This design was run with a modified .lib file in place of the original IHP SG13G2 PDK's. Gate delays, capacitances and power were changed (see the excerpt below), so these are not the results of the original IHP SG13G2. The PDK's .lef, .gds and wire RC files are unchanged.

## src/rtl/uart_pkg.sv

```systemverilog
// Shared definitions for the UART transmit scheduler and its helpers.
//   sched_state_t : scheduler FSM states (S_GAP only reachable with UART_TX_GAP_EN)
//   UART_BYTE_W   : width of one transmitted byte
//   grant_w()     : index width needed to name one of n requesters (at least 1)
package uart_pkg;

    localparam int UART_BYTE_W = 8;

    typedef enum logic [2:0] {
        S_IDLE   = 3'd0,
        S_ACCEPT = 3'd1,
        S_WAIT   = 3'd2,
        S_LOCKED = 3'd3,
        S_GAP    = 3'd4
    } sched_state_t;

    function automatic int grant_w(input int n);
        return (n > 1) ? $clog2(n) : 1;
    endfunction

endpackage

```

## src/rtl/uart_rr_arbiter.sv

```systemverilog
// Combinational round-robin pick: first set request at or above rr_ptr_i,
// wrapping around to index 0.
//   req_i       : request vector
//   rr_ptr_i    : highest-priority index this round (must be < NUM_REQ)
//   winner_o    : index of the selected request (0 when none)
//   any_valid_o : at least one request is set
module uart_rr_arbiter
    import uart_pkg::*;
#(
    parameter int NUM_REQ = 3,
    localparam int GW = grant_w(NUM_REQ)
) (
    input  logic [NUM_REQ-1:0] req_i,
    input  logic [GW-1:0]      rr_ptr_i,
    output logic [GW-1:0]      winner_o,
    output logic               any_valid_o
);

    // Scan from lowest to highest priority so the last hit written is the
    // closest one at or above the pointer.
    always_comb begin
        winner_o    = {GW{1'b0}};
        any_valid_o = |req_i;
        for (int i = NUM_REQ - 1; i >= 0; i--) begin
            winner_o = req_i[(int'(rr_ptr_i) + i) % NUM_REQ]
                     ? GW'((int'(rr_ptr_i) + i) % NUM_REQ)
                     : winner_o;
        end
    end

endmodule

```

## src/rtl/uart_tx_scheduler.sv

```systemverilog
// Shares one UART transmitter between NUM_REQ byte-stream requesters.
// Round-robin arbitration with packet locking: a grantee keeps the
// transmitter until it sends a byte flagged last or stalls LOCK_TIMEOUT
// cycles while locked. Each byte gets a one-cycle tx_enable, tx_data held
// until tx_done.
// Optional feature macro: UART_TX_GAP_EN inserts GAP_CYCLES idle cycles
// (S_GAP) after every tx_done.
// Ports:
//   clk, Resetn          : clock, asynchronous active-low reset
//   req_valid/data/last  : per-requester byte stream (byte i at [8i+7:8i])
//   req_ready            : one-hot acceptance, high only in S_ACCEPT
//   clear                : synchronous abort of lock/arbitration
//   tx_enable, tx_data   : start pulse and byte to the transmitter
//   tx_done              : transmitter finished the byte
//   grant_id             : current/last grantee
//   busy                 : FSM not idle
module uart_tx_scheduler
    import uart_pkg::*;
#(
    parameter int NUM_REQ      = 3,
    parameter int LOCK_TIMEOUT = 1023,
    parameter int GAP_CYCLES   = 16,
    localparam int GW = grant_w(NUM_REQ)
) (
    input  logic                           clk,
    input  logic                           Resetn,
    input  logic [NUM_REQ-1:0]             req_valid,
    input  logic [UART_BYTE_W*NUM_REQ-1:0] req_data,
    input  logic [NUM_REQ-1:0]             req_last,
    output logic [NUM_REQ-1:0]             req_ready,
    input  logic                           clear,
    output logic                           tx_enable,
    output logic [UART_BYTE_W-1:0]         tx_data,
    input  logic                           tx_done,
    output logic [GW-1:0]                  grant_id,
    output logic                           busy
);

    localparam int TW = $clog2(LOCK_TIMEOUT + 1);

    sched_state_t           state_q, state_d;
    logic [GW-1:0]          rr_ptr_q, rr_ptr_d;
    logic [GW-1:0]          grant_id_q, grant_id_d;
    logic                   tx_enable_q, tx_enable_d;
    logic [UART_BYTE_W-1:0] tx_data_q, tx_data_d;
    logic                   last_q, last_d;
    logic [TW-1:0]          timer_q, timer_d;
    logic [NUM_REQ-1:0]     req_ready_s;
    logic [GW-1:0]          winner_s;
    logic                   any_valid_s;
    logic [GW-1:0]          next_ptr_s;

`ifdef UART_TX_GAP_EN
    localparam int GCW = $clog2(GAP_CYCLES + 1);
    logic [GCW-1:0]         gap_q, gap_d;
`endif

    uart_rr_arbiter #(
        .NUM_REQ (NUM_REQ)
    ) u_arb (
        .req_i       (req_valid),
        .rr_ptr_i    (rr_ptr_q),
        .winner_o    (winner_s),
        .any_valid_o (any_valid_s)
    );

    // Pointer position just past the current grantee, wrapping to 0.
    always_comb begin
        if (grant_id_q == GW'(NUM_REQ - 1)) begin
            next_ptr_s = {GW{1'b0}};
        end else begin
            next_ptr_s = grant_id_q + GW'(1'b1);
        end
    end

    // State register and datapath registers.
    always_ff @(posedge clk or negedge Resetn) begin
        if (!Resetn) begin
            state_q     <= S_IDLE;
            rr_ptr_q    <= {GW{1'b0}};
            grant_id_q  <= {GW{1'b0}};
            tx_enable_q <= 1'b0;
            tx_data_q   <= {UART_BYTE_W{1'b0}};
            last_q      <= 1'b0;
            timer_q     <= {TW{1'b0}};
`ifdef UART_TX_GAP_EN
            gap_q       <= {GCW{1'b0}};
`endif
        end else begin
            state_q     <= state_d;
            rr_ptr_q    <= rr_ptr_d;
            grant_id_q  <= grant_id_d;
            tx_enable_q <= tx_enable_d;
            tx_data_q   <= tx_data_d;
            last_q      <= last_d;
            timer_q     <= timer_d;
`ifdef UART_TX_GAP_EN
            gap_q       <= gap_d;
`endif
        end
    end

    // Next-state and handshake logic.
    always_comb begin
        state_d     = state_q;
        rr_ptr_d    = rr_ptr_q;
        grant_id_d  = grant_id_q;
        tx_enable_d = 1'b0;
        tx_data_d   = tx_data_q;
        last_d      = last_q;
        timer_d     = timer_q;
        req_ready_s = {NUM_REQ{1'b0}};
`ifdef UART_TX_GAP_EN
        gap_d       = gap_q;
`endif
        case (state_q)
            S_IDLE: begin
                if (clear) begin
                    state_d = S_IDLE;
                end else if (any_valid_s) begin
                    grant_id_d = winner_s;
                    state_d    = S_ACCEPT;
                end else begin
                    state_d = S_IDLE;
                end
            end
            S_ACCEPT: begin
                // clear wins over the handshake: no ready, nothing captured.
                if (clear) begin
                    state_d = S_IDLE;
                end else begin
                    req_ready_s[grant_id_q] = 1'b1;
                    tx_data_d   = req_data[int'(grant_id_q) * UART_BYTE_W +: UART_BYTE_W];
                    last_d      = req_last[grant_id_q];
                    tx_enable_d = 1'b1;
                    state_d     = S_WAIT;
                end
            end
            S_WAIT: begin
                // clear cannot abort the byte on the wire; it just ends the packet.
                if (clear) begin
                    last_d = 1'b1;
                end else begin
                    last_d = last_q;
                end
                if (tx_done) begin
`ifdef UART_TX_GAP_EN
                    state_d = S_GAP;
                    gap_d   = {GCW{1'b0}};
`else
                    if (last_q || clear) begin
                        rr_ptr_d = next_ptr_s;
                        state_d  = S_IDLE;
                    end else begin
                        timer_d = {TW{1'b0}};
                        state_d = S_LOCKED;
                    end
`endif
                end else begin
                    state_d = S_WAIT;
                end
            end
            S_LOCKED: begin
                if (clear) begin
                    state_d = S_IDLE;
                end else if (req_valid[grant_id_q]) begin
                    state_d = S_ACCEPT;
                end else if (timer_q == TW'(LOCK_TIMEOUT - 1)) begin
                    // Stalled grantee loses the lock; others get a turn.
                    rr_ptr_d = next_ptr_s;
                    timer_d  = {TW{1'b0}};
                    state_d  = S_IDLE;
                end else begin
                    timer_d = timer_q + TW'(1'b1);
                end
            end
`ifdef UART_TX_GAP_EN
            S_GAP: begin
                if (clear) begin
                    state_d = S_IDLE;
                end else if (gap_q == GCW'(GAP_CYCLES - 1)) begin
                    if (last_q) begin
                        rr_ptr_d = next_ptr_s;
                        state_d  = S_IDLE;
                    end else begin
                        timer_d = {TW{1'b0}};
                        state_d = S_LOCKED;
                    end
                end else begin
                    gap_d = gap_q + GCW'(1'b1);
                end
            end
`endif
            default: begin
                state_d = S_IDLE;
            end
        endcase
    end

    assign req_ready = req_ready_s;
    assign tx_enable = tx_enable_q;
    assign tx_data   = tx_data_q;
    assign grant_id  = grant_id_q;
    assign busy      = (state_q != S_IDLE);

endmodule

```

## config.mk

```make
export PLATFORM = ihp-sg13g2
export DESIGN_NAME = uart_tx_scheduler
export DESIGN_NICKNAME = d
export VERILOG_FILES = /design/src/rtl/uart_pkg.sv /design/src/rtl/uart_rr_arbiter.sv /design/src/rtl/uart_tx_scheduler.sv
export SDC_FILE = /design/constraint.sdc
export NUM_CORES = 1
export LEC_CHECK = 0
export BUFFER_PORTS_ARGS = -buffer_cell sg13g2_buf_4
export CORE_ASPECT_RATIO = 1.2
export CORE_UTILIZATION = 52
export DETAILED_ROUTE_END_ITERATION = 7
export LIB_FILES = /design/modified/sg13g2_stdcell_typ_1p20V_25C.lib
export PLACE_DENSITY = 0.84
export SLEW_MARGIN = 10
export SYNTH_ARGS = -nofsm -noshare
export SYNTH_HDL_FRONTEND = slang
export SYNTH_SLANG_ARGS = --single-unit
```

## constraint.sdc

```tcl
create_clock -name clk -period 3 [get_ports clk]
set_input_delay 0.3 -clock clk [delete_from_list [all_inputs] [get_ports clk]]
set_output_delay 0.3 -clock clk [all_outputs]
set_load 0.01 [all_outputs]
```

## ihp-sg13g2_excerpts/config.mk

```make
# Some lines of ihp-sg13g2/config.mk
# The design's config.mk overrides what is set with ?=.
export DONT_USE_CELLS += \
sg13g2_lgcp_1 \
sg13g2_sighold \
sg13g2_slgcp_1 \
sg13g2_dfrbp_2
export IO_PLACER_V ?= Metal2
export IO_PLACER_H ?= Metal3
export MIN_ROUTING_LAYER    ?= Metal2
export MAX_ROUTING_LAYER    ?= Metal5
```

## ihp-sg13g2_excerpts/tech.lef

```lef
# Some lines of ihp-sg13g2/lef/sg13g2_tech.lef
LAYER Metal2
  TYPE ROUTING ;
  DIRECTION VERTICAL ;
  PITCH 0.48 ;
  WIDTH 0.20 ;
END Metal2
LAYER Metal3
  TYPE ROUTING ;
  DIRECTION HORIZONTAL ;
  PITCH 0.42 ;
  WIDTH 0.20 ;
END Metal3
LAYER Metal4
  TYPE ROUTING ;
  DIRECTION VERTICAL ;
  PITCH 0.48 ;
  WIDTH 0.20 ;
END Metal4
LAYER Metal5
  TYPE ROUTING ;
  DIRECTION HORIZONTAL ;
  PITCH 0.42 ;
  WIDTH 0.20 ;
END Metal5
# Some lines of ihp-sg13g2/lef/sg13g2_stdcell.lef
SITE CoreSite
  CLASS CORE ;
  SIZE 0.48 BY 3.78 ;
END CoreSite
```

## ihp-sg13g2_excerpts/setRC.tcl

```tcl
# Some lines of ihp-sg13g2/setRC.tcl
# Resistance in kohm and capacitance in pF, per um of wire. Final timing uses extracted values instead.
set_layer_rc -layer Metal2 -resistance 2.53519E-03 -capacitance 1.69121E-04
set_layer_rc -layer Metal3 -resistance 1.54329E-03 -capacitance 1.82832E-04
set_layer_rc -layer Metal4 -resistance 6.31424E-04 -capacitance 1.66454E-04
set_layer_rc -layer Metal5 -resistance 6.84051E-04 -capacitance 8.57431E-05
set_wire_rc -signal -resistance 2.07259E-03 -capacitance 1.73072E-04
set_wire_rc -clock -resistance 2.48603E-03 -capacitance 1.44812E-04
```

## ihp-sg13g2_excerpts/modified/cells.lib

```liberty
/* modified .lib (not the original values) */
/* An excerpt, not the whole library; the values are the modified ones that the flow read. It holds,
   for a selection of cell families, the type with the most total area after synthesis (run 1). It
   also covers part of the worst setup path after synthesis (run 1). Delay tables are given for some
   arcs of that path, cut to the rows and columns near its slews and loads. Of an arc's conditions,
   only those that set its delay on the path are kept. Further tables are examples, with their first
   few index points only. Other cells, attributes and tables are omitted. */
/* /design/modified/sg13g2_stdcell_typ_1p20V_25C.lib (modified) */
library (sg13g2_stdcell_typ_1p20V_25C) {
  delay_model : table_lookup;
  capacitive_load_unit (1,pf);
  leakage_power_unit : "1pW";
  time_unit : "1ns";
  voltage_unit : "1V";
  nom_voltage : 1.2;
  power_lut_template (POWER_7x7ds1) {
    variable_1 : input_transition_time;
    variable_2 : total_output_net_capacitance;
  }
  lu_table_template (TIMING_DELAY_7x7ds1) {
    variable_1 : input_net_transition;
    variable_2 : total_output_net_capacitance;
  }
  power_lut_template (passive_POWER_7x1ds1) {
    variable_1 : input_transition_time;
  }
  cell (sg13g2_a221oi_1) {
    area : 14.5152;
    pin (Y) {
      direction : "output";
      function : "!((A1*A2)+(B1*B2)+C1)";
      max_capacitance : 0.3;
      timing () {
        related_pin : "B1";
        timing_sense : negative_unate;
        timing_type : combinational;
        when : "(A1 * !A2 * B2 * !C1)";
        cell_rise (TIMING_DELAY_7x7ds1) {
          index_1 ("0.0186, 0.0966");
          index_2 ("0.001, 0.0234");
          values ( \
            "0.134564, 0.417687", \
            "0.172168, 0.459589" \
          );
        }
      }
    }
    pin (A1) {
      direction : "input";
      capacitance : 0.00246224;
    }
    pin (A2) {
      direction : "input";
      capacitance : 0.00249205;
    }
    pin (B1) {
      direction : "input";
      capacitance : 0.00242736;
    }
    pin (B2) {
      direction : "input";
      capacitance : 0.00250709;
    }
    pin (C1) {
      direction : "input";
      capacitance : 0.0023704;
    }
  }
  cell (sg13g2_a22oi_1) {
    area : 10.8486;
    cell_leakage_power : 51.3801;
    pin (Y) {
      direction : "output";
      function : "!((A1*A2)+(B1*B2))";
      max_capacitance : 0.3;
    }
    pin (A1) {
      direction : "input";
      capacitance : 0.002576;
    }
    pin (A2) {
      direction : "input";
      capacitance : 0.00256942;
    }
    pin (B1) {
      direction : "input";
      capacitance : 0.00252143;
    }
    pin (B2) {
      direction : "input";
      capacitance : 0.00250277;
    }
  }
  cell (sg13g2_and2_1) {
    area : 9.072;
    cell_leakage_power : 56.4201;
    pin (X) {
      direction : "output";
      function : "(A*B)";
      max_capacitance : 0.3;
      timing () {
        related_pin : "A";
        timing_sense : positive_unate;
        timing_type : combinational;
        cell_rise (TIMING_DELAY_7x7ds1) {
          index_1 ("0.0186, 0.0966, 0.174");
          index_2 ("0.001, 0.0234, 0.039");
          values ( \
            "0.0735902, 0.149941, 0.198451", \
            "0.109321, 0.186752, 0.235178", \
            "0.132768, 0.211116, 0.259793" \
          );
        }
      }
    }
    pin (A) {
      direction : "input";
      capacitance : 0.00279682;
    }
    pin (B) {
      direction : "input";
      capacitance : 0.00278973;
    }
  }
  cell (sg13g2_buf_1) {
    area : 7.2576;
    cell_leakage_power : 47.4363;
    pin (X) {
      direction : "output";
      function : "A";
      max_capacitance : 0.3;
    }
    pin (A) {
      direction : "input";
      capacitance : 0.00221812;
    }
  }
  cell (sg13g2_buf_8) {
    area : 23.5872;
    pin (X) {
      direction : "output";
      function : "A";
      max_capacitance : 2.4;
      timing () {
        related_pin : "A";
        timing_sense : positive_unate;
        timing_type : combinational;
        cell_fall (TIMING_DELAY_7x7ds1) {
          index_1 ("0.0966, 0.174, 0.3294, 0.6408");
          index_2 ("0.001, 0.1872");
          values ( \
            "0.186368, 0.310529", \
            "0.232383, 0.360568", \
            "0.298854, 0.436131", \
            "0.389884, 0.544764" \
          );
        }
      }
    }
    pin (A) {
      direction : "input";
      capacitance : 0.00839446;
    }
  }
  cell (sg13g2_dfrbpq_1) {
    area : 48.9888;
    cell_leakage_power : 275.679;
    pin (Q) {
      direction : "output";
      function : "IQ";
      max_capacitance : 0.3;
      timing () {
        related_pin : "CLK";
        timing_sense : non_unate;
        timing_type : rising_edge;
        cell_rise (TIMING_DELAY_7x7ds1) {
          index_1 ("0.0186, 0.0966, 0.174");
          index_2 ("0.001, 0.0234, 0.039");
          values ( \
            "0.264167, 0.37443, 0.447634", \
            "0.327662, 0.438896, 0.512296", \
            "0.371043, 0.482073, 0.555454" \
          );
        }
      }
    }
    pin (CLK) {
      direction : "input";
      capacitance : 0.00318513;
      internal_power () {
        rise_power (passive_POWER_7x1ds1) {
          index_1 ("0.0186, 0.0966");
          values ( \
            "0.0113782, 0.0109803" \
          );
        }
      }
    }
    pin (D) {
      direction : "input";
      capacitance : 0.00163256;
    }
    pin (RESET_B) {
      direction : "input";
      capacitance : 0.00584966;
    }
    ff (IQ,IQN) {
      clear : "RESET_B'";
      clocked_on : "CLK";
      next_state : "D";
    }
  }
  cell (sg13g2_inv_1) {
    area : 5.4432;
    cell_leakage_power : 34.6518;
    pin (Y) {
      direction : "output";
      function : "!(A)";
      max_capacitance : 0.3;
      timing () {
        related_pin : "A";
        timing_sense : negative_unate;
        timing_type : combinational;
        cell_rise (TIMING_DELAY_7x7ds1) {
          index_1 ("0.0186, 0.0966, 0.174");
          index_2 ("0.001, 0.0234, 0.039");
          values ( \
            "0.0255002, 0.105272, 0.15889", \
            "0.0493934, 0.15795, 0.213704", \
            "0.0613295, 0.199677, 0.261934" \
          );
        }
      }
    }
    pin (A) {
      direction : "input";
      capacitance : 0.00298215;
    }
  }
  cell (sg13g2_mux2_1) {
    area : 18.144;
    cell_leakage_power : 142.877;
    pin (X) {
      direction : "output";
      function : "(!S*A0)+(S*A1)";
      max_capacitance : 0.3;
      timing () {
        related_pin : "S";
        timing_sense : negative_unate;
        timing_type : combinational;
        when : "(A0 * !A1)";
        cell_fall (TIMING_DELAY_7x7ds1) {
          index_1 ("0.174, 0.3294");
          index_2 ("0.001, 0.0234, 0.039");
          values ( \
            "0.29763, 0.399096, 0.455149", \
            "0.344624, 0.446235, 0.502134" \
          );
        }
      }
      internal_power () {
        related_pin : "S";
        rise_power (POWER_7x7ds1) {
          index_1 ("0.0186, 0.0966, 0.174");
          index_2 ("0.001, 0.0234");
          values ( \
            "0.0122536, 0.0127674", \
            "0.0121303, 0.0126181", \
            "0.0120882, 0.0124804" \
          );
        }
      }
    }
    pin (A0) {
      direction : "input";
      capacitance : 0.00258591;
    }
    pin (A1) {
      direction : "input";
      capacitance : 0.00268269;
    }
    pin (S) {
      direction : "input";
      capacitance : 0.00469679;
    }
  }
  cell (sg13g2_nand2_1) {
    area : 7.2576;
    cell_leakage_power : 64.184;
    pin (Y) {
      direction : "output";
      function : "!(A*B)";
      max_capacitance : 0.3;
    }
    pin (A) {
      direction : "input";
      capacitance : 0.00251076;
    }
    pin (B) {
      direction : "input";
      capacitance : 0.00259096;
    }
  }
  cell (sg13g2_nand2b_1) {
    area : 9.072;
    pin (Y) {
      direction : "output";
      function : "!(!A_N*B)";
      max_capacitance : 0.3;
      timing () {
        related_pin : "A_N";
        timing_sense : positive_unate;
        timing_type : combinational;
        cell_rise (TIMING_DELAY_7x7ds1) {
          index_1 ("0.0186, 0.0966");
          index_2 ("0.001, 0.0234");
          values ( \
            "0.0744886, 0.168115", \
            "0.122181, 0.216624" \
          );
        }
      }
    }
    pin (A_N) {
      direction : "input";
      capacitance : 0.0019507;
    }
    pin (B) {
      direction : "input";
      capacitance : 0.00263207;
    }
  }
  cell (sg13g2_nand3b_1) {
    area : 12.7008;
    pin (Y) {
      direction : "output";
      function : "!(!A_N*B*C)";
      max_capacitance : 0.3;
      timing () {
        related_pin : "B";
        timing_sense : negative_unate;
        timing_type : combinational;
        cell_fall (TIMING_DELAY_7x7ds1) {
          index_1 ("0.174, 0.3294");
          index_2 ("0.001, 0.0234");
          values ( \
            "0.140163, 0.367567", \
            "0.17344, 0.44433" \
          );
        }
      }
    }
    pin (A_N) {
      direction : "input";
      capacitance : 0.00193363;
    }
    pin (B) {
      direction : "input";
      capacitance : 0.00258659;
    }
    pin (C) {
      direction : "input";
      capacitance : 0.00260116;
    }
  }
  cell (sg13g2_nor2_1) {
    area : 7.2576;
    cell_leakage_power : 31.5109;
    pin (Y) {
      direction : "output";
      function : "!(A+B)";
      max_capacitance : 0.3;
    }
    pin (A) {
      direction : "input";
      capacitance : 0.00367922;
    }
    pin (B) {
      direction : "input";
      capacitance : 0.00353206;
    }
  }
  cell (sg13g2_nor3_2) {
    area : 16.3296;
    pin (Y) {
      direction : "output";
      function : "!(A+B+C)";
      max_capacitance : 0.6;
      timing () {
        related_pin : "C";
        timing_sense : negative_unate;
        timing_type : combinational;
        cell_rise (TIMING_DELAY_7x7ds1) {
          index_1 ("0.0186, 0.0966");
          index_2 ("0.001, 0.0468");
          values ( \
            "0.0523166, 0.286484", \
            "0.078566, 0.319608" \
          );
        }
      }
    }
    pin (A) {
      direction : "input";
      capacitance : 0.00696922;
    }
    pin (B) {
      direction : "input";
      capacitance : 0.00695968;
    }
    pin (C) {
      direction : "input";
      capacitance : 0.00674194;
    }
  }
  cell (sg13g2_o21ai_1) {
    area : 9.072;
    cell_leakage_power : 96.2464;
    pin (Y) {
      direction : "output";
      function : "!((A1+A2)*B1)";
      max_capacitance : 0.3;
      timing () {
        related_pin : "A1";
        timing_sense : negative_unate;
        timing_type : combinational;
        cell_rise (TIMING_DELAY_7x7ds1) {
          index_1 ("0.0186, 0.0966, 0.174");
          index_2 ("0.001, 0.0234, 0.039");
          values ( \
            "0.0768677, 0.257171, 0.380632", \
            "0.109651, 0.294437, 0.418223", \
            "0.130967, 0.32633, 0.450569" \
          );
        }
      }
      internal_power () {
        related_pin : "B1";
        rise_power (POWER_7x7ds1) {
          index_1 ("0.0186, 0.0966");
          index_2 ("0.001, 0.0234, 0.039");
          values ( \
            "0.00262373, 0.00341938, 0.00340757", \
            "0.00238613, 0.00305371, 0.00311408" \
          );
        }
      }
    }
    pin (A1) {
      direction : "input";
      capacitance : 0.00380985;
    }
    pin (A2) {
      direction : "input";
      capacitance : 0.00377488;
    }
    pin (B1) {
      direction : "input";
      capacitance : 0.00362688;
    }
  }
  cell (sg13g2_or2_1) {
    area : 9.072;
    cell_leakage_power : 87.3202;
    pin (X) {
      direction : "output";
      function : "(A+B)";
      max_capacitance : 0.3;
      timing () {
        related_pin : "A";
        timing_sense : positive_unate;
        timing_type : combinational;
        cell_rise (TIMING_DELAY_7x7ds1) {
          index_1 ("0.0186, 0.0966");
          index_2 ("0.001, 0.0234");
          values ( \
            "0.0946961, 0.205533", \
            "0.157131, 0.268847" \
          );
        }
      }
    }
    pin (A) {
      direction : "input";
      capacitance : 0.00234531;
    }
    pin (B) {
      direction : "input";
      capacitance : 0.00218226;
    }
  }
}
```

(results with the modified .lib)
Use of the excerpt's cells after synthesis (run 1)
instances and area
  cell type                      count  total area (um^2)
  dfrbpq_1                       26     1273.7
  mux2_1                         14     254.0
  o21ai_1                        21     190.5
  a22oi_1                        15     162.7
  nand2_1                        16     116.1
  nand2b_1                       10     90.7
  buf_1                          7      50.8
  nor2_1                         7      50.8
  nor3_2                         3      49.0
  or2_1                          4      36.3
  inv_1                          6      32.7
  a221oi_1                       2      29.0
  and2_1                         3      27.2
  buf_8                          1      23.6
  nand3b_1                       1      12.7
  types not in the excerpt (11)  33     364.7
  all cells                      169    2764.6

Slew, load and delay along the worst setup path after synthesis (run 1)
No wires, ideal clock.

launch
  kind = reg-to-reg
  clock arrival at the launching flip-flop = 0.0000 ns

arcs
  cell type  arc     edges       slew at the input (ns)  load capacitance (pF)  cell delay (ns)
  dfrbpq_1   CLK->Q  rise->rise  0.0000                  0.0301                 0.3904
  mux2_1     S->X    rise->fall  0.2196                  0.0073                 0.3398
  a221oi_1   B1->Y   fall->rise  0.0721                  0.0052                 0.2143
  nand3b_1   B->Y    rise->fall  0.1928                  0.0117                 0.2553
  buf_8      A->X    fall->fall  0.1981                  0.0480                 0.2754
  nor3_2     C->Y    fall->rise  0.0745                  0.0020                 0.0762
  nand2b_1   A_N->Y  rise->rise  0.0771                  0.0016                 0.1129

at the end point
  arrival time = 1.6644 ns
  data required time = 2.7866 ns
  setup slack = 1.1222 ns

(results with the modified .lib)
==> summary.txt, run 1 <==
Status
  • Status: finished, final reports clean

Die
  • Die Ht: ~110 microns
  • Tap Cells: 0
  • Initial Util: 55.2%
  • Die area: 11700 sq um
  • I/O pins: 49
  • Row count: 20
  • Die Width: 102 microns
  • Core area: 5010 sq um

Yosys
  • Syn nets: between 200 and 250
  • Most frequent cell after synthesis: dfrbpq_1
  • Post-Syn Area: 2770 sq um
  • Post-synth top cells: 26 x dfrbpq_1, 21 x o21ai_1, 16 x nand2_1
  • Yosys top cell by area: dfrbpq_1
  • Flops & latches, synth: 26
  • Yosys top cell area share: 46.1%
  • Gate Count Post-Synth: 169
  • Syn. warnings: 1
  • Synth Flop Type: dfrbpq_1
  • Syn Area/Cell: between 15 and 20 sq um
  • Netlist cell types: 26
  • Synth area leaders: dfrbpq_1 46%, mux2_1 9.2%, o21ai_1 6.9%
  • Seq/Total Area, Yosys: between 40% and 50%

STA
  • Slew HR: 80.2%
  • Slew @ Worst Pin: 0.495 ns
  • Clock Skew: 0.00646 ns
  • Unrepaired setup endpoints after global routing: false
  • Final Setup Violations: 0
  • Final Hold Viols: 0
  • Post-route setup TNS: 0 ns
  • Highest clock rate: 0.390 GHz
  • Max-fanout violation count: 0
  • Min Tclk post-route: 2.56 ns
  • Max-slew violations: 0
  • Final WS setup: 0.435 ns
  • Tcrit/Tclk final: between 80 and 90%

Critical path
  • Reg-to-reg slack, setup: 0.56 ns
  • Worst EP required: around 2.7 ns
  • R2R cell count: 6
  • CP endpoint kind: output port
  • FF-to-FF End: timer_q[1]
  • R2r startpoint: grant_id[1]
  • Largest stage delay on the critical path: 0.48 ns
  • Top delay family on crit path: simple AND/OR/NAND/NOR gates
  • Arrival time at the worst endpoint: 2.26 ns
  • CP Max Fanout: 8
  • Setup crit start kind: flip-flop
  • Crit Path Category: flip-flop to output port
  • Crit-path cells: nand2b_1, or2_1, buf_2, inv_1, and3_1, buf_4
  • CP max-delay cell: dfrbpq_1
  • Buffer and inverter count on the worst path: 3

Clock network
  • Root buf cell: buf_4
  • Max Root-Sink Buffers: 2
  • Resized Gates After CTS: 0
  • Post-CTS Setup Bufs: 0
  • Clk pin slew, worst setup/hold paths: 0.10 ns
  • TritonCTS clock tree: built
  • Hold buffers post-CTS: 0
  • CTS buffer count: 5
  • # clock sinks: 26
  • Worst-Skew Late Latency: 0.41 ns
  • H-tree depth: 2

Detailed routing
  • # DRC: 0
  • First-pass DRT Iterations: 4
  • Routed Metal3 length: 2.38 mm
  • Vias/cell: 6.51
  • DRT iter0 DRCs: 113
  • Antenna viol nets, final: 0
  • Routed vias: 1490
  • Metal4 wire len: 276 microns
  • WL final: between 6 and 7 mm
  • Wire per inst: 26.9 microns
  • Metal2 wire length: between 3 and 4 mm

Pwr
  • Power Density: roughly 390 nW/um^2
  • Max IR drop VDD: 2250 uV
  • Leakage: 0.0550 uW

Global route
  • Vias in the first global route: 1409
  • Total congestion overflow: 0
  • Initial antenna violation count: 0
  • GRT Overall Usage: 7.69%
  • Pin count of the biggest net entering global routing: 9
  • First-pass GRT wire length: 9.67 mm

Cells and area
  • Layout area overhead: 29.7%
  • Fraction of layout cells with a size suffix above 1: a little over a quarter
  • Ant diodes: 0
  • Fin nets: 263

Worst hold path
  • Worst hold path class: primary input to flip-flop
  • Min-Delay Path Depth: 3
  • Hold path start: req_valid[2]
  • End of the worst hold path: grant_id[1]

Place
  • GPL Wtd Cong: 0.573
  • Setup WS pre-CTS: 0.663 ns
  • Hpwl dp: 5.05 mm
  • I/O Buffers: 48

Flow run
  • Max-Cap Viols: 0
cell type report:
| type | instances | area, sq um |
|---|---|---|
| Inverter | 6 | 32.7 |
| Timing Repair Buffer | 61 | 793 |
| Clock buffer | 7 | 102 |
| Multi-Input combinational cell | 129 | 1380 |
| Fill cell | 216 | 1420 |
| Sequential cell | 26 | 1270 |
worst max-delay path by stage:
stage | startpoint | endpoint | depth (start not counted)
3_5_place_dp | grant_id[1] | timer_q[1] | 6
6_report | state_q[0] | req_ready[2] | 6
4_1_cts | state_q[0] | req_ready[2] | 6
3_3_place_gp | grant_id[1] | timer_q[1] | 6
5_1_grt | state_q[0] | req_ready[2] | 6
2_1_floorplan | grant_id[1] | timer_q[3] | 6
cells by family after synthesis:
group                  synth area share [%]
multiplexers                           9.19
AO/OA/AOI/OAI                          18.8
flip-flops                             46.1
AND/OR/NAND/NOR                        22.1
buffers and inverters                  3.87
stage by stage:
step	hold WS (ns)	util, %	area, sq um	power (uW)	instances
after floorplan	0.456	-	2770	1020	169
after global placement	0.456	69.6	3480	1220	222
after detailed placement	0.464	69.6	3480	1240	222
after CTS	0.202	71.6	3590	1420	229
after global routing	0.191	71.6	3590	1480	229
final	0.214	71.6	3590	1410	229
cells in the final DEF (no fill, tap or decap), types with 2 or more instances in the layout:
| master | instances |
|---|---|
| or2_1 | 4 |
| mux2_1 | 14 |
| a221oi_1 | 2 |
| o21ai_1 | 21 |
| nand3_1 | 8 |
| buf_1 | 12 |
| inv_1 | 6 |
| nand2b_1 | 10 |
| and2_1 | 3 |
| buf_4 | 55 |
| nor2b_1 | 4 |
| nand2_1 | 16 |
| nand4_1 | 2 |
| a21o_1 | 9 |
| nor3_2 | 3 |
| dfrbpq_1 | 26 |
| nor3_1 | 4 |
| a22oi_1 | 15 |
| nor2_1 | 7 |
per-layer routing:
layer | global-route usage [%] | share of wire (%)
Metal5 | 0 | 0
Metal2 | 23.6 | 57
Metal3 | 9.64 | 39
Metal4 | 0 | 4.5
registers in the layout, summed over array words and instances, names as in the netlist:
| register | cells |
|---|---|
| state_q | 2 |
| timer_q | 10 |
| last_q | 1 |
| tx_enable | 1 |
| tx_data | 8 |
| rr_ptr_q | 2 |
| grant_id | 2 |
report_power, final:
| group | internal [uW] | switching [uW] | total (uW) |
|---|---|---|---|
| registers | 633 | 62.2 | 695 |
| clock network | 107 | 83.0 | 190 |
| logic | 315 | 212 | 527 |
| total | 1060 | 357 | 1410 |
worst register-to-register path: stages (launching register included):
cell      delay, ns
dfrbpq_1       0.52
mux2_1         0.37
a221oi_1       0.25
nand3b_1       0.35
buf_1          0.46
a21oi_2        0.15
a21o_1         0.14
Power figures use the tool's default switching activity.
==> inputs of run 2 (changes only) <==
--- a/config.mk
+++ b/config.mk
@@ -10,2 +10,3 @@
 export CORE_UTILIZATION = 52
+export CTS_CLUSTER_SIZE = 6
 export DETAILED_ROUTE_END_ITERATION = 7
--- a/constraint.sdc
+++ b/constraint.sdc
@@ -3,2 +3,2 @@
 set_output_delay 0.3 -clock clk [all_outputs]
-set_load 0.01 [all_outputs]
+set_load 0.05 [all_outputs]
(results with the modified .lib)
==> run 2 against run 1 <==
First-iteration DRC count is 29% higher. Final cell count stayed put. Hold slack worse by 0.025 ns. Largest cell class unchanged. Largest power group unchanged. Highest routed layer unchanged.
==> summary.txt, run 2 (synthesis gave the netlist of run 1 again) <==
Critical path
  • Crit Path Category: flip-flop to flip-flop
  • CP endpoint kind: flip-flop
  • Top delay family on crit path: simple AND/OR/NAND/NOR gates
  • Buffer and inverter count on the worst path: 1
  • Setup crit start kind: flip-flop
  • CP max-delay cell: nand3b_1
  • Worst EP required: 3.19 ns
  • Largest stage delay on the critical path: 0.64 ns
  • CP Max Fanout: 8
  • Crit-path cells: mux2_1, a221oi_1, nand3b_1, buf_1, o21ai_1
  • Arrival time at the worst endpoint: 2.73 ns

Global route
  • Initial antenna violation count: 0
  • Vias in the first global route: roughly 1.4k
  • Total congestion overflow: 0
  • Pin count of the biggest net entering global routing: 9
  • GRT Overall Usage: around 7.7%
  • First-pass GRT wire length: between 9 and 10 mm

STA
  • Hold Slack: 0.188 ns
  • Slew @ Worst Pin: 0.624 ns
  • Post-route setup TNS: 0 ns
  • Slew HR: 75.1%
  • Final Hold Viols: 0
  • Unrepaired setup endpoints after global routing: false
  • Max-slew violations: 0
  • Final Setup Violations: 0
  • Max-fanout violation count: 0
  • Highest clock rate: slightly below 0.4 GHz
  • Min Tclk post-route: 2.54 ns
  • Clock Skew: 0.00734 ns
  • Tcrit/Tclk final: 84.8%

Cells and area
  • Area of the multi-input gates: between 1000 and 1500 sq um
  • Max reg flops: 10
  • Layout area overhead: 29.6%
  • Fraction of layout cells with a size suffix above 1: about a quarter
  • Final core utilization: between 70% and 80%
  • Fin nets: 263
  • Design area: 3580 sq um
  • Fillers: 227
  • Most frequent cells in the layout: 55 x buf_4, 26 x dfrbpq_1, 21 x o21ai_1, 16 x nand2_1, 15 x a22oi_1
  • Most common cell after layout, fill and taps aside: buf_4
  • Ant diodes: 0
  • Top reg by flops: timer_q
  • Sequential Area: approximately 1300 sq um

Clock network
  • TritonCTS clock tree: built
  • Worst-Skew Late Latency: between 0.4 and 0.5 ns
  • Resized Gates After CTS: 0
  • H-tree depth: 2
  • # clock sinks: 26
  • Hold buffers post-CTS: 0
  • Clk pin slew, worst setup/hold paths: 0.10 ns
  • Root buf cell: buf_4
  • Post-CTS Setup Bufs: 0
  • CTS buffer count: 5
  • Max Root-Sink Buffers: 2

Die
  • Die Width: 102 microns
  • Row count: 20
  • Initial Util: 55.2%
  • Die Ht: 115 microns
  • Core area: 5010 sq um
  • Tap Cells: 0
  • Die area: roughly 12000 sq um
  • I/O pins: 49

Worst hold path
  • Worst hold path class: primary input to flip-flop

Flow run
  • Max-Cap Viols: 0

Detailed routing
  • Wire per inst: 26.6 microns
  • # DRC: 0
  • Antenna viol nets, final: 0
  • DRT iter0 DRCs: about 150
  • Routed vias: between 1k and 1.5k
  • WL final: 6.08 mm
  • Vias/cell: between 6 and 7
  • First-pass DRT Iterations: 4

Pwr
  • Max IR drop VDD: 7740 uV
  • Power after layout: roughly 1500 uW
  • Leakage: 0.0539 uW
  • Power Density: 424 nW/um^2

Place
  • I/O Buffers: 48
  • Hpwl dp: 5.05 mm
  • Placed cell area: 3480 sq um
  • GPL Wtd Cong: 0.572

Status
  • Status: finished, final reports clean
[run 2: power by group]
part | switching (uW) | internal, uW | total (uW)
clock network | 82.9 | 107 | 190
logic | 317 | 317 | 633
registers | 61.9 | 633 | 695
total | 462 | 1060 | 1520
[run 2: path summary, 6_finish.rpt]
path	start	endpoint	slack, ns	cells past startpoint
worst max-delay path	grant_id[1]	timer_q[5]	0.46	5
worst min-delay path	req_valid[2]	grant_id[1]	0.19	3
worst max register to register	grant_id[1]	timer_q[5]	0.46	5
worst min register to register	tx_data[1]	tx_data[1]	0.51	2
max in group asynchronous	Resetn	tx_data[5]	2.03	2
min in group asynchronous	Resetn	timer_q[0]	0.29	1
[run 2: cell type report]
| cell class | instances | share of cell area, % |
|---|---|---|
| clock buffer | 7 | 2.84 |
| multi-input combinational | 129 | 38.6 |
| inverter | 6 | 0.911 |
| sequential | 26 | 35.5 |
| timing repair buffer | 61 | 22.1 |
[run 2: worst min-delay path, cell delays in order]
cell and delay [ns]:
buf_4 0.12, nand2_1 0.06, o21ai_1 0.08
[run 2: routing by layer]
metal	vias up	routed length [microns]	track usage (%)
Metal1	754	-	-
Metal4	0	229	0
Metal3	64	2340	9.64
Metal2	671	3510	23.6
Metal5	-	0	0
[run 2: metrics by stage]
stage	cells	worst slack, ns
finish	229	0.457
detailed placement	222	0.506
floorplan	169	0.860
global placement	222	0.627
CTS	229	0.477
global route	229	0.258
==> inputs of run 3 (changes only) <==
- ABC_AREA: unset -> 1
- clock period: 3 -> 2.6 ns (I/O delays scaled with it)
(results with the modified .lib)
==> run 3 against run 2 <==
Clock skew rose by 0.0014 ns. Synthesized area is 0.52% higher. Final cell count rose by 11%. Critical path depth is the same. Wire length shrank 4.4%. First-iteration DRC count down 14%. Register-to-register slack worse by 0.02 ns. Non-clock buffer count fell by 4. Flip-flop and latch count unchanged. Power grew 14%. Combinational power up 9.8%. Via count fell by 3.1%. Highest routed layer unchanged.
==> summary.txt, run 3 <==
Cells and area
  • Most frequent cells in the layout: 55 x buf_4, 30 x nand2_1, 26 x dfrbpq_1, 23 x nor2_1, 21 x inv_1
  • Fillers: 247
  • Final core utilization: 71.8%
  • Ant diodes: 0
  • Top reg by flops: timer_q
  • Fin nets: 289
  • Design area: 3600 sq um
  • Layout area overhead: 29.4%
  • Fraction of layout cells with a size suffix above 1: 29.4%
  • Max reg flops: 10
  • Final non-filler cell total: around 260
  • Most common cell after layout, fill and taps aside: buf_4

Place
  • Hpwl dp: around 4.8 mm
  • GPL Wtd Cong: between 0.5 and 0.6
  • I/O Buffers: 48
  • DP Cell Count: 248
  • Placed cell area: about 3500 sq um

Critical path
  • Worst EP required: approximately 2.3 ns
  • Critical path depth: 5
  • Crit Path Category: flip-flop to output port
  • Setup crit start kind: flip-flop
  • R2R cell count: 9
  • Largest stage delay on the critical path: approximately 0.44 ns
  • Most frequent CP cell: nor2_1
  • Crit-path cells: nor2_1, buf_1, inv_1, nor2_1, buf_4
  • CP max-delay cell: dfrbpq_1
  • CP Max Fanout: 7
  • Buffer and inverter count on the worst path: 3
  • CP endpoint kind: output port
  • Top delay family on crit path: buffers and inverters
  • Arrival time at the worst endpoint: 2.01 ns

Flow run
  • Max-Cap Viols: 0

Clock network
  • TritonCTS clock tree: built
  • Post-CTS Setup Bufs: 0
  • Hold buffers post-CTS: 0
  • Worst-Skew Late Latency: 0.41 ns
  • CTS buffer count: 5
  • Root buf cell: buf_4
  • H-tree depth: 2
  • Max Root-Sink Buffers: 2
  • Clk pin slew, worst setup/hold paths: 0.10 ns
  • Resized Gates After CTS: 0
  • # clock sinks: 26

Yosys
  • Seq/Total Area, Yosys: 45.8%
  • Syn Area/Cell: 14.3 sq um
  • Syn nets: 229
  • Yosys top cell area share: 45.8%
  • Synth Flop Type: dfrbpq_1
  • Most frequent cell after synthesis: nand2_1
  • Gate Count Post-Synth: 195
  • Post-Syn Area: 2780 sq um
  • Post-synth top cells: 30 x nand2_1, 26 x dfrbpq_1, 23 x nor2_1
  • Yosys top cell by area: dfrbpq_1
  • Syn. warnings: 1
  • Netlist cell types: 27
  • Synth area leaders: dfrbpq_1 46%, nand2_1 7.8%, nor2_1 6.0%
  • Flops & latches, synth: 26

Detailed routing
  • Vias/cell: between 5 and 6
  • # DRC: 0
  • Antenna viol nets, final: 0
  • First-pass DRT Iterations: 4
  • DRT iter0 DRCs: 125
  • Routed vias: 1443
  • WL final: 5.82 mm
  • Wire per inst: 22.8 microns

STA
  • Clock Skew: roughly 0.0088 ns
  • Final Hold Viols: 0
  • Slew HR: 80.0%
  • Min Tclk post-route: 2.27 ns
  • Unrepaired setup endpoints after global routing: false
  • Max-slew violations: 0
  • Post-route setup TNS: 0 ns
  • Highest clock rate: 0.441 GHz
  • Max-fanout violation count: 0
  • Final Setup Violations: 0
  • Tcrit/Tclk final: 87.2%
  • Slew @ Worst Pin: 0.502 ns

Die
  • Tap Cells: 0
  • Initial Util: 55.5%
  • Row count: 20
  • I/O pins: 49
  • Core area: 5010 sq um
  • Die Ht: ~120 microns
  • Die area: 11700 sq um
  • Die Width: 102 microns

Global route
  • Pin count of the biggest net entering global routing: 9
  • First-pass GRT wire length: 9.42 mm
  • Vias in the first global route: approximately 1.6k
  • GRT Overall Usage: 7.50%
  • Total congestion overflow: 0
  • Initial antenna violation count: 0

Pwr
  • Leakage: 0.0514 uW
  • Max IR drop VDD: 4890 uV
  • Power Density: a little under 500 nW/um^2

Worst hold path
  • Min-Delay Path Depth: 2
  • Worst hold path class: primary input to flip-flop

Status
  • Status: finished, final reports clean
run 3: cell count changes in the layout (fill, tap and decap cells not counted), sizes merged, moves of 5 or more:
cell	delta
inv	+18
nand2b	-8
a21o	-9
nand2	+23
a21oi	+7
a22oi	-6
o21ai	-6
nor2	+18
xnor2	+5
nor2b	+5
mux2	-14
run 3: final cells by class:
| class | count | area [sq um] | share of cell area [%] |
|---|---|---|---|
| clock buffer | 7 | 102 | 2.83 |
| sequential | 26 | 1270 | 35.4 |
| timing repair buffer | 57 | 762 | 21.2 |
| multi-input combinational | 141 | 1320 | 36.6 |
| inverter | 24 | 143 | 3.99 |
run 3: worst paths after layout:
| path | from | endpoint | slack [ns] |
|---|---|---|---|
| setup / recovery | grant_id[1] | req_ready[0] | 0.33 |
| hold / removal | clear | tx_enable | 0.13 |
| setup reg to reg | grant_id[0] | timer_q[4] | 0.44 |
| hold reg to reg | timer_q[9] | timer_q[9] | 0.53 |
| max in group asynchronous | Resetn | timer_q[9] | 1.68 |
| min in group asynchronous | Resetn | tx_enable | 0.19 |
run 3: power by group:
part	internal [uW]	total, uW	switching (uW)
registers	750	820	69.7
logic	315	695	380
clock network	123	218	94.5
total	1190	1730	544
run 3: per-stage QoR:
step                      hold WS, ns  total power [uW]  setup slack (ns)
after floorplan                 0.358              1300             0.574
after global placement          0.491              1520             0.678
after detailed placement        0.492              1540             0.536
after CTS                       0.120              1740             0.327
after global routing            0.117              1830             0.103
final                           0.132              1730             0.332
run 3: cells by family after synthesis:
logic type,count (synthesis),synth area share (%)
AO/OA/AOI/OAI,37,13.6
XOR/XNOR,6,3.13
buffers and inverters,28,6.85
flip-flops,26,45.8
AND/OR/NAND/NOR,98,30.6
run 3: worst register-to-register path: cells and delay by family, from the launching register on:
| kind | cells | stage delay, ns |
|---|---|---|
| buffers and inverters | 1 | 0.47 |
| DFF | 1 | 0.47 |
| AOI/OAI and AO/OA | 1 | 0.07 |
| and+or+nand+nor | 7 | 0.91 |
run 3: per-layer routing:
| metal | wire, microns | vias to the layer above | part of all wire [%] | track usage, % |
|---|---|---|---|---|
| Metal1 | - | 783 | - | - |
| Metal2 | 2960 | 631 | 51 | 19.6 |
| Metal3 | 2680 | 29 | 46 | 11.7 |
| Metal4 | 181 | 0 | 3.1 | 0 |
| Metal5 | 0 | - | 0 | 0 |
